--- config.mk ---
export PLATFORM = asap7
export DESIGN_NAME = sync_fifo_param
export DESIGN_NICKNAME = d
export VERILOG_FILES = /design/src/rtl/sync_fifo_param.sv
export SDC_FILE = /design/constraint.sdc
export NUM_CORES = 1
export LEC_CHECK = 0
export ABC_CLOCK_PERIOD_IN_PS = 1630
export BUFFER_PORTS_ARGS = -buffer_cell BUFx2_ASAP7_75t_R
export CAP_MARGIN = 0
export CELL_PAD_IN_SITES_DETAIL_PLACEMENT = 1
export CELL_PAD_IN_SITES_GLOBAL_PLACEMENT = 1
export CORE_MARGIN = 1.5
export CORE_UTILIZATION = 39
export CORNER = WC
export CTS_CLUSTER_DIAMETER = 50
export DETAILED_ROUTE_END_ITERATION = 7
export HOLD_SLACK_MARGIN = 10.0
export PLACE_DENSITY_LB_ADDON = 0.1
export RECOVER_POWER = 50
export SETUP_SLACK_MARGIN = 50.0
export SLEW_MARGIN = 20
export SYNTH_ARGS = -nofsm -noshare
export SYNTH_HDL_FRONTEND = slang
export SYNTH_SLANG_ARGS = --single-unit
--- constraint.sdc ---
# times in ps, capacitances in fF
create_clock -name clock -period 1630 [get_ports clock]
set_input_delay 326 -clock clock [delete_from_list [all_inputs] [get_ports clock]]
set_output_delay 326 -clock clock [all_outputs]
set_load 3 [all_outputs]
--- src/rtl/sync_fifo_param.sv ---
// sync_fifo_param: parameterised single-clock FIFO with a true DEPTH-entry capacity.
// It provides an occupancy count, almost-full/almost-empty thresholds and
// one-cycle overflow/underflow error pulses.
// Optional feature macro: SYNC_FIFO_FWFT_EN selects first-word fall-through.
// When the macro is undefined, reads have one cycle of latency through a data_out register.
// Reads and writes in the same cycle are defined in every state, including full and empty.
module sync_fifo_param #(
   parameter  int WIDTH    = 8,
   parameter  int DEPTH    = 16,
   parameter  int AF_LEVEL = DEPTH - 2,
   parameter  int AE_LEVEL = 2,
   localparam int AW       = $clog2(DEPTH)
) (
   input  logic             clock,
   input  logic             reset,
   input  logic [WIDTH-1:0] data_in,
   input  logic             write_en,
   input  logic             read_en,
   output logic [WIDTH-1:0] data_out,
   output logic             full,
   output logic             empty,
   output logic             almost_full,
   output logic             almost_empty,
   output logic [AW:0]      count,
   output logic             overflow,
   output logic             underflow
);

   localparam logic [AW:0] DEPTH_C = (AW+1)'(DEPTH);
   localparam logic [AW:0] AF_C    = (AW+1)'(AF_LEVEL);
   localparam logic [AW:0] AE_C    = (AW+1)'(AE_LEVEL);

   logic [WIDTH-1:0] mem_r [DEPTH];
   logic [AW-1:0]    wr_ptr_r;
   logic [AW-1:0]    rd_ptr_r;
   logic [AW:0]      count_r;
   logic             full_r;
   logic             empty_r;
   logic             almost_full_r;
   logic             almost_empty_r;
   logic             overflow_r;
   logic             underflow_r;

   logic             rd_ok_s;
   logic             wr_ok_s;
   logic [AW:0]      count_next_s;

   // Accept decisions and next occupancy; a write into a full FIFO is allowed when a read frees a slot in the same cycle.
   always_comb begin
      rd_ok_s      = read_en && !empty_r;
      wr_ok_s      = write_en && (!full_r || rd_ok_s);
      count_next_s = count_r;
      case ({wr_ok_s, rd_ok_s})
         2'b10:   count_next_s = count_r + (AW+1)'(1);
         2'b01:   count_next_s = count_r - (AW+1)'(1);
         default: count_next_s = count_r;
      endcase
   end

   // Pointers, count, registered flags and error pulses; flags are decoded from the next count so they match count exactly.
   always_ff @(posedge clock or negedge reset) begin
      if (!reset) begin
         wr_ptr_r       <= {AW{1'b0}};
         rd_ptr_r       <= {AW{1'b0}};
         count_r        <= {(AW+1){1'b0}};
         full_r         <= 1'b0;
         empty_r        <= 1'b1;
         almost_full_r  <= 1'b0;
         almost_empty_r <= 1'b1;
         overflow_r     <= 1'b0;
         underflow_r    <= 1'b0;
      end else begin
         if (wr_ok_s) begin
            wr_ptr_r <= wr_ptr_r + AW'(1);
         end else begin
            wr_ptr_r <= wr_ptr_r;
         end
         if (rd_ok_s) begin
            rd_ptr_r <= rd_ptr_r + AW'(1);
         end else begin
            rd_ptr_r <= rd_ptr_r;
         end
         count_r        <= count_next_s;
         full_r         <= (count_next_s == DEPTH_C);
         empty_r        <= (count_next_s == {(AW+1){1'b0}});
         almost_full_r  <= (count_next_s >= AF_C);
         almost_empty_r <= (count_next_s <= AE_C);
         overflow_r     <= write_en && !wr_ok_s;
         underflow_r    <= read_en && !rd_ok_s;
      end
   end

   // Storage array write port; contents are deliberately left unreset.
   always_ff @(posedge clock) begin
      if (wr_ok_s) begin
         mem_r[wr_ptr_r] <= data_in;
      end
   end

`ifdef SYNC_FIFO_FWFT_EN
   // Fall-through head: the oldest word is shown whenever the FIFO holds data, and zero otherwise.
   always_comb begin
      if (empty_r) begin
         data_out = {WIDTH{1'b0}};
      end else begin
         data_out = mem_r[rd_ptr_r];
      end
   end
`else
   logic [WIDTH-1:0] data_out_r;

   // Read data register: it captures the popped word and holds it until the next accepted read.
   always_ff @(posedge clock or negedge reset) begin
      if (!reset) begin
         data_out_r <= {WIDTH{1'b0}};
      end else if (rd_ok_s) begin
         data_out_r <= mem_r[rd_ptr_r];
      end else begin
         data_out_r <= data_out_r;
      end
   end

   assign data_out = data_out_r;
`endif

   assign full         = full_r;
   assign empty        = empty_r;
   assign almost_full  = almost_full_r;
   assign almost_empty = almost_empty_r;
   assign count        = count_r;
   assign overflow     = overflow_r;
   assign underflow    = underflow_r;

endmodule

=== Yosys cells after proc, flatten, opt, wreduce, memory -nomap -nowiden ===
Memories as Yosys holds them, arrays and structs flattened. A register that Yosys moved wholly into a read port is not among the register bits.
Index checks and enable logic that the tools add are counted.

* Add/subtract/negate cells: 4
* Reduce and logical (&&, ||, !) cells: 11
* Multiplexer cells: 3
* Magnitude comparators: 2
* Equality and inequality tests: 3

{| class="wikitable"
|+ Operator list
! cell !! count
|-
| $pmux W5 S2 || 1
|-
| $add A4 B1 Y4 const B || 2
|-
| $add A5 B1 Y5 const B || 1
|-
| $eq A5 B5 Y1 const B || 1
|-
| $ge A5 B4 Y1 const B || 1
|-
| $le A5 B2 Y1 const B || 1
|-
| $logic_not A1 Y1 || 5
|-
| $logic_not A5 Y1 || 1
|-
| $sub A5 B1 Y5 const B || 1
|-
| $logic_and A1 B1 Y1 || 4
|-
| $eq A2 B1 Y1 const B || 1
|-
| $eq A2 B2 Y1 const B || 1
|-
| $mux W1 || 2
|-
| $logic_or A1 B1 Y1 || 1
|}

* Memory bits (writable): 128
* Output and inout port bits: 19
* Input port bits: 12
* Memories: 1
* Logic and storage cells: 33
* Register bits after elaboration: 19

{| class="wikitable"
|+ Memory list
! name !! words !! bits a word !! rd ports !! clocked after Yosys merged registers in !! wr ports !! line !! text
|-
| mem_r || 16 || 8 || 1 || 1 || 1 || 33 || <nowiki>logic [WIDTH-1:0] mem_r [DEPTH];</nowiki>
|}

=== Logic depth before layout (Yosys ltp) ===
Gate-level depths: netlist of run 1.

* Depth after elaboration: 7
* Depth in mapped cells: 10
* Mapped depth without buffers: 9

=== Worst setup path before layout of run 1 ===
Ideal clock, no wire load.

* Path kind: input to register
* Start point: in read_en
* End point: reg almost_empty_r (netlist: almost_empty)
* Arrival: 721.6 ps
* Stages on the path: 10
* Setup time: 33.3 ps
* Setup slack: 875.2 ps
* Buffers on the path: 2
* Data required time: 1596.7 ps
* Cell sequence: AND2x2 -> BUFx2 -> AND2x2 -> FAx1 -> INVx1 -> AND4x1 -> OR3x1 -> AND4x1 -> OA211x2 -> BUFx2

* Cells in the longest elaborated chain, start to end: 6
* Elaborated cells between the ends (all ways): 7
* Those cells by class: 1 x order compare; 2 x eq/ne; 1 x mux; 3 x reduce/logical

{| class="wikitable"
|+ RTL lines
! element !! line !! text
|-
| start: declaration || 18 || <nowiki>input logic read_en,</nowiki>
|-
| $logic_and A1 B1 Y1 (*) || 50 || <nowiki>rd_ok_s = read_en && !empty_r;</nowiki>
|-
| $logic_or A1 B1 Y1 || 51 || <nowiki>wr_ok_s = write_en && (!full_r || rd_ok_s);</nowiki>
|-
| $logic_and A1 B1 Y1 || 51 ||
|-
| $eq A2 B1 Y1 or $eq A2 B2 Y1 (tied branches) || 53 || <nowiki>case ({wr_ok_s, rd_ok_s})</nowiki>
|-
| $pmux W5 S2 (*) || 53 ||
|-
| $le A5 B2 Y1 (*) || 87 || <nowiki>almost_empty_r <= (count_next_s <= AE_C);</nowiki>
|-
| end signal: assignment || 87 ||
|-
| end: declaration || 40 || <nowiki>logic almost_empty_r;</nowiki>
|}

Every way passes the cells marked *; elsewhere a longest branch is shown, timed or not.
A chain may end at the register's enable or synchronous reset.

=== Worst setup path after layout of run 1 ===
* Start point: reg count_r[0] (netlist: count[0])
* End point: out count[0]

{| class="wikitable"
|+ RTL lines
! element !! line !! text
|-
| start: declaration || 36 || <nowiki>logic [AW:0] count_r;</nowiki>
|-
| start signal: assignment || 65 || <nowiki>count_r <= {(AW+1){1'b0}};</nowiki>
|-
| start signal: assignment || 83 || <nowiki>count_r <= count_next_s;</nowiki>
|-
| end: declaration || 24 || <nowiki>output logic [AW:0] count,</nowiki>
|}

No word-level cell between the ends.

==> results.ini, run 1 <==
[run_status]
status = complete, but fails checks
violations = max-slew violations

[power_and_ir_drop]
power.total_w = 0.000486
powerDensity_mw_per_mm2 = 4270
ir_drop_mv = 1.60
total_leakage_power_nw = 1210

[synthesis]
synthCells = 751
avgSynthCellArea_um2 = 0.141
synth_flop_cell = DFFHQNx1
syn_area_um2 = 106
yosysUniqueCellTypes = 35
synthArstFlopShare = 0.174
synth_warnings = 1
yosysTopAreaCell = DFFHQNx1
synth_commonest_cells = 128 x DFFHQNx1, 109 x NAND2x1, 105 x OA21x2, 93 x AO21x1, 75 x AND2x2
synth_top_area_share = 0.352
synth_seq_area_share = 0.448
synth_area_leaders = DFFHQNx1 35%, OA21x2 10%, DFFASRHQNx1 9.6%
ys_ff_latch = 155
post-synth-top-count-cell = DFFHQNx1

[floorplanning]
die_x_um = 19.5
rows = 60
die_y_um = 19.5
num_io_pins = 31
coreArea_um2 = 267
die_area_um2 = 380
start_util = 0.398

[detailed_routing]
drtIter0Drc = 195
wl_m2_um = 1020
avgViaCountPerCell = 7.27
wl_um = 2280
route.m3.wl_um = 1100
num_vias = 6609
firstDrtPassIters = 4
antenna_left = 0
drcViolationCount = 0
wl_m4_um = 112
wl_per_cell_um = 2.51

[place]
hpwl_um = 1520
routabilityCongestion = 0.563
io_buffer_count = 30
place_area_um2 = 107

[critical_path]
slowest_stage = DFFASRHQNx1
path_class = register to output pin
required_ps = 1304
cp-start-kind = register
critical_path.top_delay_family = flip-flops
path_max_fanout = 4
arrival_ps = 345
endpoint_kind = output pin
cpPeakStageDelay_ps = 114
cp_cell_sequence = INVx1 > BUFx2
cp_num_buf_inv = 2

[cts]
cts_buffer_depth = 2
holdBufCountCts = 0
cts_buffers = 17
post_cts_resized = 0
cts_sinks = 155
clk_pin_slew_ps = 26
worstSkewPairLatency_ps = 128
root_buffer = BUFx4
cts_tree = done
post_cts.repair.setup_buffers = 0
h-tree-depth = 4

[run]
maxCapViolCount = 0

[timing]
tns_ps = 0
rsz0062_at_grt = no
skew_ps = 10.0
slew_viol_final = 37
fin_crit_ps = 671
slew_headroom = -0.322
timing_hold_violations_final = 0
max_clock_freq_ghz = 1.49
timing.hold.ws_ps = 95.4
fin_crit_sh = 0.412
setup_viol = 0
worstMarginPinSlew_ps = 423

[layout]
syn_to_final_growth_pct = 7.32
num_antenna_cells = 0
fillers = 1566
final_util = 0.427
design_area_um2 = 114
drive_gt1_frac = 0.365
layout.nets = 789

[global_route]
track_usage = 0.0727
grt_max_degree = 67
grt.overflow.total = 0
grt_pass1_wl_um = 3500
first_global_vias = 6259

[hold_path]
hold_class = register to register

area by class of cell:
type | count | area [um^2] | share of cell area
clock buffer | 19 | 4.01 | 0.0352
clock inverter | 13 | 3.47 | 0.0305
inverter | 34 | 1.50 | 0.0132
multi-input combinational | 509 | 50.2 | 0.441
sequential | 155 | 47.6 | 0.418
tap | 120 | 3.50 | 0.0307
tie | 27 | 1.18 | 0.0104
timing repair buffer | 32 | 2.41 | 0.0211
worst min-delay path, cell delays in order (launching register included):
cell and delay [ps]:
DFFHQNx1 78, NAND2x1 16, OA21x2 24
kinds of logic after synthesis:
kind of cell / after synthesis / share of synthesized area
AOI/OAI and AO/OA: 251 / 0.247
and+or+nand+nor: 248 / 0.215
buffers and inverters: 86 / 0.0731
xor gates and xnor gates: 9 / 0.0136
DFF: 155 / 0.448
adders and majority gates: 1 / 0.00192
other: 1 / 0.000412
layout by cell type, fill, tap and decap left out, types with 2 or more instances in the layout:
cell            n
NAND2x2         5
OA21x2        105
OAI21x1        11
INVx1          33
NOR2x1         27
CKINVDCx5p33    3
DFFASRHQNx1    27
NAND2x1       114
AO221x1        16
INVx6           4
BUFx10         17
AND2x2         78
OA211x2         2
OA22x2          8
OR3x1           4
AO21x2          5
AO222x2         8
AO21x1         93
AND4x2          2
XNOR2x2         9
AND3x1          7
TIEHIx1        27
CKINVDCx6p67    4
OR5x1           3
BUFx2          31
AND4x1          5
CKINVDCx8       2
DFFHQNx1      128
AND5x1          2
state kept, by name, indices dropped and copies added (netlist names):
register      count
full              1
mem_r           128
data_out          8
almost_full       1
almost_empty      1
overflow          1
rd_ptr_r          4
wr_ptr_r          4
count             5
underflow         1
empty             1
worst paths after layout:
kind,start,end,slack [ps],cells past startpoint
min in group asynchronous,reset,overflow,231,1
max reg2reg,rd_ptr_r[0],data_out[6],996,6
min,mem_r[12][6],mem_r[12][6],95,2
max in group asynchronous,reset,empty,1297,1
max,count[0],count[0],959,2
min reg2reg,mem_r[12][6],mem_r[12][6],95,2
metal layers:
metal | track usage | vias to the layer above | part of all wire
M7 | 0 | - | 0
M6 | 0 | 0 | 0
M5 | 0.0172 | 0 | 0.021
M4 | 0.0174 | 39 | 0.049
M3 | 0.145 | 207 | 0.48
M2 | 0.174 | 3805 | 0.45
M1 | - | 2558 | -
stage by stage:
| step | cells | setup WS, ps |
|---|---|---|
| 6_report | 909 | 959 |
| 3_3_place_gp | 877 | 869 |
| 3_5_place_dp | 877 | 859 |
| 2_1_floorplan | 777 | 875 |
| 4_1_cts | 909 | 955 |
| 5_1_grt | 909 | 941 |
power by group:
| part | switching [W] | internal (W) |
|---|---|---|
| sequential | 0.0000312 | 0.000165 |
| clock | 0.0000416 | 0.0000461 |
| combinational | 0.0000893 | 0.000112 |
| total | 0.000162 | 0.000323 |
(Power assumes the default switching activity.)
==> run 2: changes to the inputs <==
- ABC_CLOCK_PERIOD_IN_PS: 1630 -> 680
- clock period: 1630 -> 680 ps (I/O delays scaled with it)
==> run 2 against run 1 <==
Effect of this change: the run still ends with max-slew violations unresolved; first-iteration DRC count decreased by 8.2%; global-route usage is essentially flat; flip-flop and latch count did not move; design area shrank 0.17%; power increased by 150%; critical path depth grew 4; via count is 0.45% higher; combinational power increased by 140%; clock skew shrank 0.68 ps; non-clock buffer count is 1 higher; highest routed layer unchanged.
==> results.ini, run 2 (synthesis results as in run 1) <==
[run_status]
status = complete, but fails checks
violations = max-slew violations

[timing]
fin_crit_ps = 532
worstMarginPinSlew_ps = 383
rsz0062_at_grt = no
skew_ps = 9.32
tns_ps = 0
fin_crit_sh = 0.783
slew_viol_final = 67
timing.hold.ws_ps = 41.3
setup_viol = 0
fin_ws_ps = 148
timing_hold_violations_final = 0
slew_headroom = -0.197
max_clock_freq_ghz = 1.88

[cts]
root_buffer = BUFx4
cts_buffer_depth = 2
h-tree-depth = 4
post_cts.repair.setup_buffers = 0
worstSkewPairLatency_ps = 127
post_cts_resized = 0
holdBufCountCts = 0
clk_pin_slew_ps = 27
cts_buffers = 17
cts_sinks = 155
cts_tree = done

[critical_path]
cp-start-kind = register
endpoint_kind = register
reg2reg_slack_ps = 148
reg2regPathDepth = 6
cpPeakStageDelay_ps = 150
reg2reg_to = data_out[5]
slowest_stage = BUFx2
r2r_start = rd_ptr_r[0]
critical_path.top_delay_family = compound AO/OA/AOI/OAI gates
path_max_fanout = 66
path_class = register to register
arrival_ps = 624
cp_cell_sequence = BUFx2 > AND2x2 > AO21x1 > AO221x1 > OA22x2 > OAI21x1
cp_num_buf_inv = 1
required_ps = 771

[detailed_routing]
antenna_left = 0
firstDrtPassIters = 4
wl_um = 2270
avgViaCountPerCell = 7.30
drcViolationCount = 0
wl_per_cell_um = 2.50
num_vias = 6639
drtIter0Drc = 179

[run]
maxCapViolCount = 0

[global_route]
grt_max_degree = 67
grt_pass1_wl_um = 3510
track_usage = 0.0728
grt.overflow.total = 0
first_global_vias = 6291

[hold_path]
hold_class = input pin to async pin

[floorplanning]
die_area_um2 = 380
num_io_pins = 31
die_y_um = 19.5
coreArea_um2 = 267
rows = 60
start_util = 0.398
die_x_um = 19.5

[place]
dp_slack_ps = 99.8
place_area_um2 = 107
hpwl_um = 1540
routabilityCongestion = 0.532
io_buffer_count = 30

[layout]
layout.nets = 790
final_cell_mix = 128 x DFFHQNx1, 114 x NAND2x1, 105 x OA21x2
num_antenna_cells = 0
layout_commonest_cell = DFFHQNx1
syn_to_final_growth_pct = 7.15
design_area_um2 = 114
drive_gt1_frac = 0.366
largest_reg_flops = 128
top_register = mem_r

[power_and_ir_drop]
ir_drop_mv = 5.67
powerDensity_mw_per_mm2 = 10500
total_leakage_power_nw = 1240

-- run 2: changes by cell type in the layout (fill, tap and decap cells not counted) --
cell	before	now
INVx3	0	1
INVx5	0	4
BUFx10	17	16
CKINVDCx8	2	0
CKINVDCx6p67	4	1
CKINVDCx5p33	3	2
INVx6	4	1
BUFx2	31	33
BUFx24	1	5
-- run 2: power breakdown --
part	internal, W	switching [W]	leakage (nW)	total, W
combinational	0.000270	0.000214	621	0.000485
clock	0.000147	0.0000915	136	0.000239
sequential	0.000396	0.0000752	480	0.000472
-- run 2: worst max path at each step --
stage | from | endpoint | slack (ps) | cells after the start
after floorplan | read_en | almost_empty | 115 | 10
after global placement | read_en | almost_empty | 109 | 9
after detailed placement | read_en | full | 100 | 9
after CTS | empty | full | 150 | 8
after global routing | rd_ptr_r[0] | data_out[5] | 123 | 6
final | rd_ptr_r[0] | data_out[5] | 148 | 6
-- run 2: area by class of cell --
type / count / area [um^2]
tie: 27 / 1.18
sequential: 155 / 47.6
clock buffer: 23 / 5.63
clock inverter: 9 / 1.59
timing repair buffer: 33 / 2.48
fill: 1550 / 153
inverter: 34 / 1.50
tap: 120 / 3.50
multi-input combinational: 509 / 50.2
-- run 2: stage by stage --
step	util	instances	power [W]
final	0.426	910	0.00120
after global placement	0.401	878	0.000961
after floorplan	-	777	0.000911
after CTS	0.428	910	0.00120
after global routing	0.426	910	0.00124
after detailed placement	0.401	878	0.000969
-- run 2: routing by layer --
metal / vias to the layer above / track usage / wire, um
M7: - / 0 / 0
M6: 0 / 0 / 0
M5: 0 / 0.0169 / 39
M4: 34 / 0.0163 / 130
M3: 250 / 0.146 / 1110
M2: 3795 / 0.174 / 994
M1: 2560 / - / -
==> run 3: changes to the inputs <==
- ABC_AREA: not set -> 1
- ABC_CLOCK_PERIOD_IN_PS: 680 -> 470
- clock period: 680 -> 470 ps (I/O delays scaled with it)
==> run 3 against run 2 <==
Effect of this change: the flow now finishes without violations; final cell count up 15%; die area up 3.5%; synthesized cell count rose by 5.6%; sequential power rose by 50%; clock skew fell by 0.13 ps; clock-buffer cell count grew 1; combinational power rose by 65%; via count rose by 9.8%; routed wire length increased by 15%; non-clock buffer count grew 109; fmax is 20% higher; worst setup slack got worse by 120 ps; critical endpoint is now mem_r[12][1].
==> results.ini, run 3 <==
[run_status]
status = completed

[synthesis]
ys_ff_latch = 155
yosysUniqueCellTypes = 35
synth_commonest_cells = 128 x DFFHQNx1, 119 x NAND2x1, 114 x OAI21x1, 81 x AO21x1, 53 x AOI21x1
synthCells = 793
avgSynthCellArea_um2 = 0.139
yosysTopAreaCell = DFFHQNx1
post-synth-top-count-cell = DFFHQNx1
synthArstFlopShare = 0.174
syn_area_um2 = 111
synth_seq_area_share = 0.430
synth_area_leaders = DFFHQNx1 34%, OAI21x1 12%, NAND2x1 9.4%
synth_flop_cell = DFFHQNx1
synth_warnings = 1
synth_top_area_share = 0.338

[layout]
largest_reg_flops = 128
num_antenna_cells = 0
final_util = 0.474
top_register = mem_r
layout_commonest_cell = DFFHQNx1
final_cells = 1043
syn_to_final_growth_pct = 18.7
design_area_um2 = 131
layout.nets = 922
drive_gt1_frac = 0.277
final_cell_mix = 128 x DFFHQNx1, 115 x NAND2x1, 114 x OAI21x1

[timing]
timing_hold_violations_final = 0
max_clock_freq_ghz = 2.25
skew_ps = 9.19
tns_ps = 0
slew_headroom = 0.455
timing.hold.ws_ps = 12.4
rsz0062_at_grt = yes
worstMarginPinSlew_ps = 174
fin_crit_ps = 444
fin_crit_sh = 0.945
setup_viol = 0
slew_viol_final = 0

[detailed_routing]
num_vias = 7287
wl_um = 2600
wl_per_cell_um = 2.49
drtIter0Drc = 87
avgViaCountPerCell = 6.99
firstDrtPassIters = 3
antenna_left = 0
drcViolationCount = 0

[place]
hpwl_um = 1690
place_area_um2 = 114
io_buffer_count = 30
routabilityCongestion = 0.549
dp.cells = 942

[critical_path]
path_max_fanout = 8
reg2reg_to = mem_r[12][1]
r2r_start = empty
arrival_ps = 542
reg2reg_slack_ps = 26
endpoint_kind = register
path_class = register to register
reg2regPathDepth = 8
required_ps = 568
cp-start-kind = register

[global_route]
m3_usage = 0.167
global_route.usage.m4 = 0.0134
track_usage = 0.0765
grt_busiest_layer = M2
m2_usage = 0.174
first_global_vias = 6860
grt_max_degree = 30
grt.overflow.total = 0
grt_pass1_wl_um = 3740

[floorplanning]
die_y_um = 19.8
start_util = 0.400
num_io_pins = 31
die_area_um2 = 393
coreArea_um2 = 277
rows = 61
die_x_um = 19.8

[power_and_ir_drop]
ir_drop_mv = 3.70
total_leakage_power_nw = 1730
powerDensity_mw_per_mm2 = 13800

[cts]
clk_pin_slew_ps = 26
worstSkewPairLatency_ps = 126
root_buffer = BUFx4
cts_sinks = 155
h-tree-depth = 4
cts_tree = done
cts_buffers = 17
cts_buffer_depth = 2

[hold_path]
hold_class = input pin to async pin

[run]
maxCapViolCount = 0

==> run 3: report_power, final <==
group | internal [W] | leakage [nW] | switching (W) | total, W
logic | 0.000388 | 1150 | 0.000413 | 0.000802
clock network | 0.000179 | 112 | 0.000122 | 0.000300
registers | 0.000596 | 465 | 0.000114 | 0.000710
==> run 3: timing repair <==
| action | 4_1_cts | 5_1_grt |
|---|---|---|
| pin swaps | 4 | 8 |
| setup buffers | 7 | 50 |
| cloned | 2 | 8 |
| hold endpoints to repair | 20 | 0 |
| resized for setup | 13 | 162 |
| hold buffers | 3 | 0 |
| endpoints found under the setup margin | 115 | 134 |
==> run 3: worst max-delay path: stages (launching register included) <==
cell	delay [ps]
DFFASRHQNx1	110
NAND2x2	36
AO21x1	52
INVx3	29
AND3x1	47
AND3x4	55
BUFx12f	33
BUFx2	31
OAI21x1	17
==> run 3: cell families (layout without fill, tap and decap cells) <==
| logic type | Yosys count | after routing | share of synthesized area |
|---|---|---|---|
| flip-flops | 155 | 155 | 0.430 |
| other | 1 | 27 | 0.000396 |
| AND/OR/NAND/NOR | 225 | 225 | 0.186 |
| XOR/XNOR | 9 | 9 | 0.0132 |
| buffers and inverters | 115 | 217 | 0.0876 |
| adder cells (fa/ha/maj) | 1 | 1 | 0.00185 |
| AO/OA/AOI/OAI | 287 | 287 | 0.280 |
==> run 3: how the worst max path moves through the flow <==
stage	start	endpoint	slack [ps]	cells after the start
floorplan	empty	almost_full	16	8
global placement	read_en	almost_full	-0.1	11
detailed placement	read_en	almost_full	-5	11
CTS	empty	almost_full	40	10
global route	empty	mem_r[12][1]	14	8
finish	empty	mem_r[12][1]	26	8
==> run 3: per-layer routing <==
| layer | up-vias | routed length, um |
|---|---|---|
| M1 | 2837 | - |
| M2 | 4190 | 1080 |
| M3 | 227 | 1370 |
| M4 | 33 | 108 |
| M5 | 0 | 38 |
| M6 | 0 | 0 |
| M7 | - | 0 |
==> run 3: final cells by class <==
cell class | count | area [um^2]
fill | 1716 | 145
multi-input combinational | 522 | 54.3
sequential | 155 | 47.6
timing repair buffer | 142 | 16.9
clock buffer | 24 | 4.96
tap | 122 | 3.56
inverter | 44 | 2.07
tie | 27 | 1.18
clock inverter | 7 | 0.598
==> run 3: stage by stage <==
stage | total power, W | setup slack [ps]
2_1_floorplan | 0.00133 | 16.4
3_3_place_gp | 0.00144 | -0.121
5_1_grt | 0.00188 | 13.9
3_5_place_dp | 0.00145 | -5.05
4_1_cts | 0.00175 | 39.6
6_report | 0.00181 | 26.0
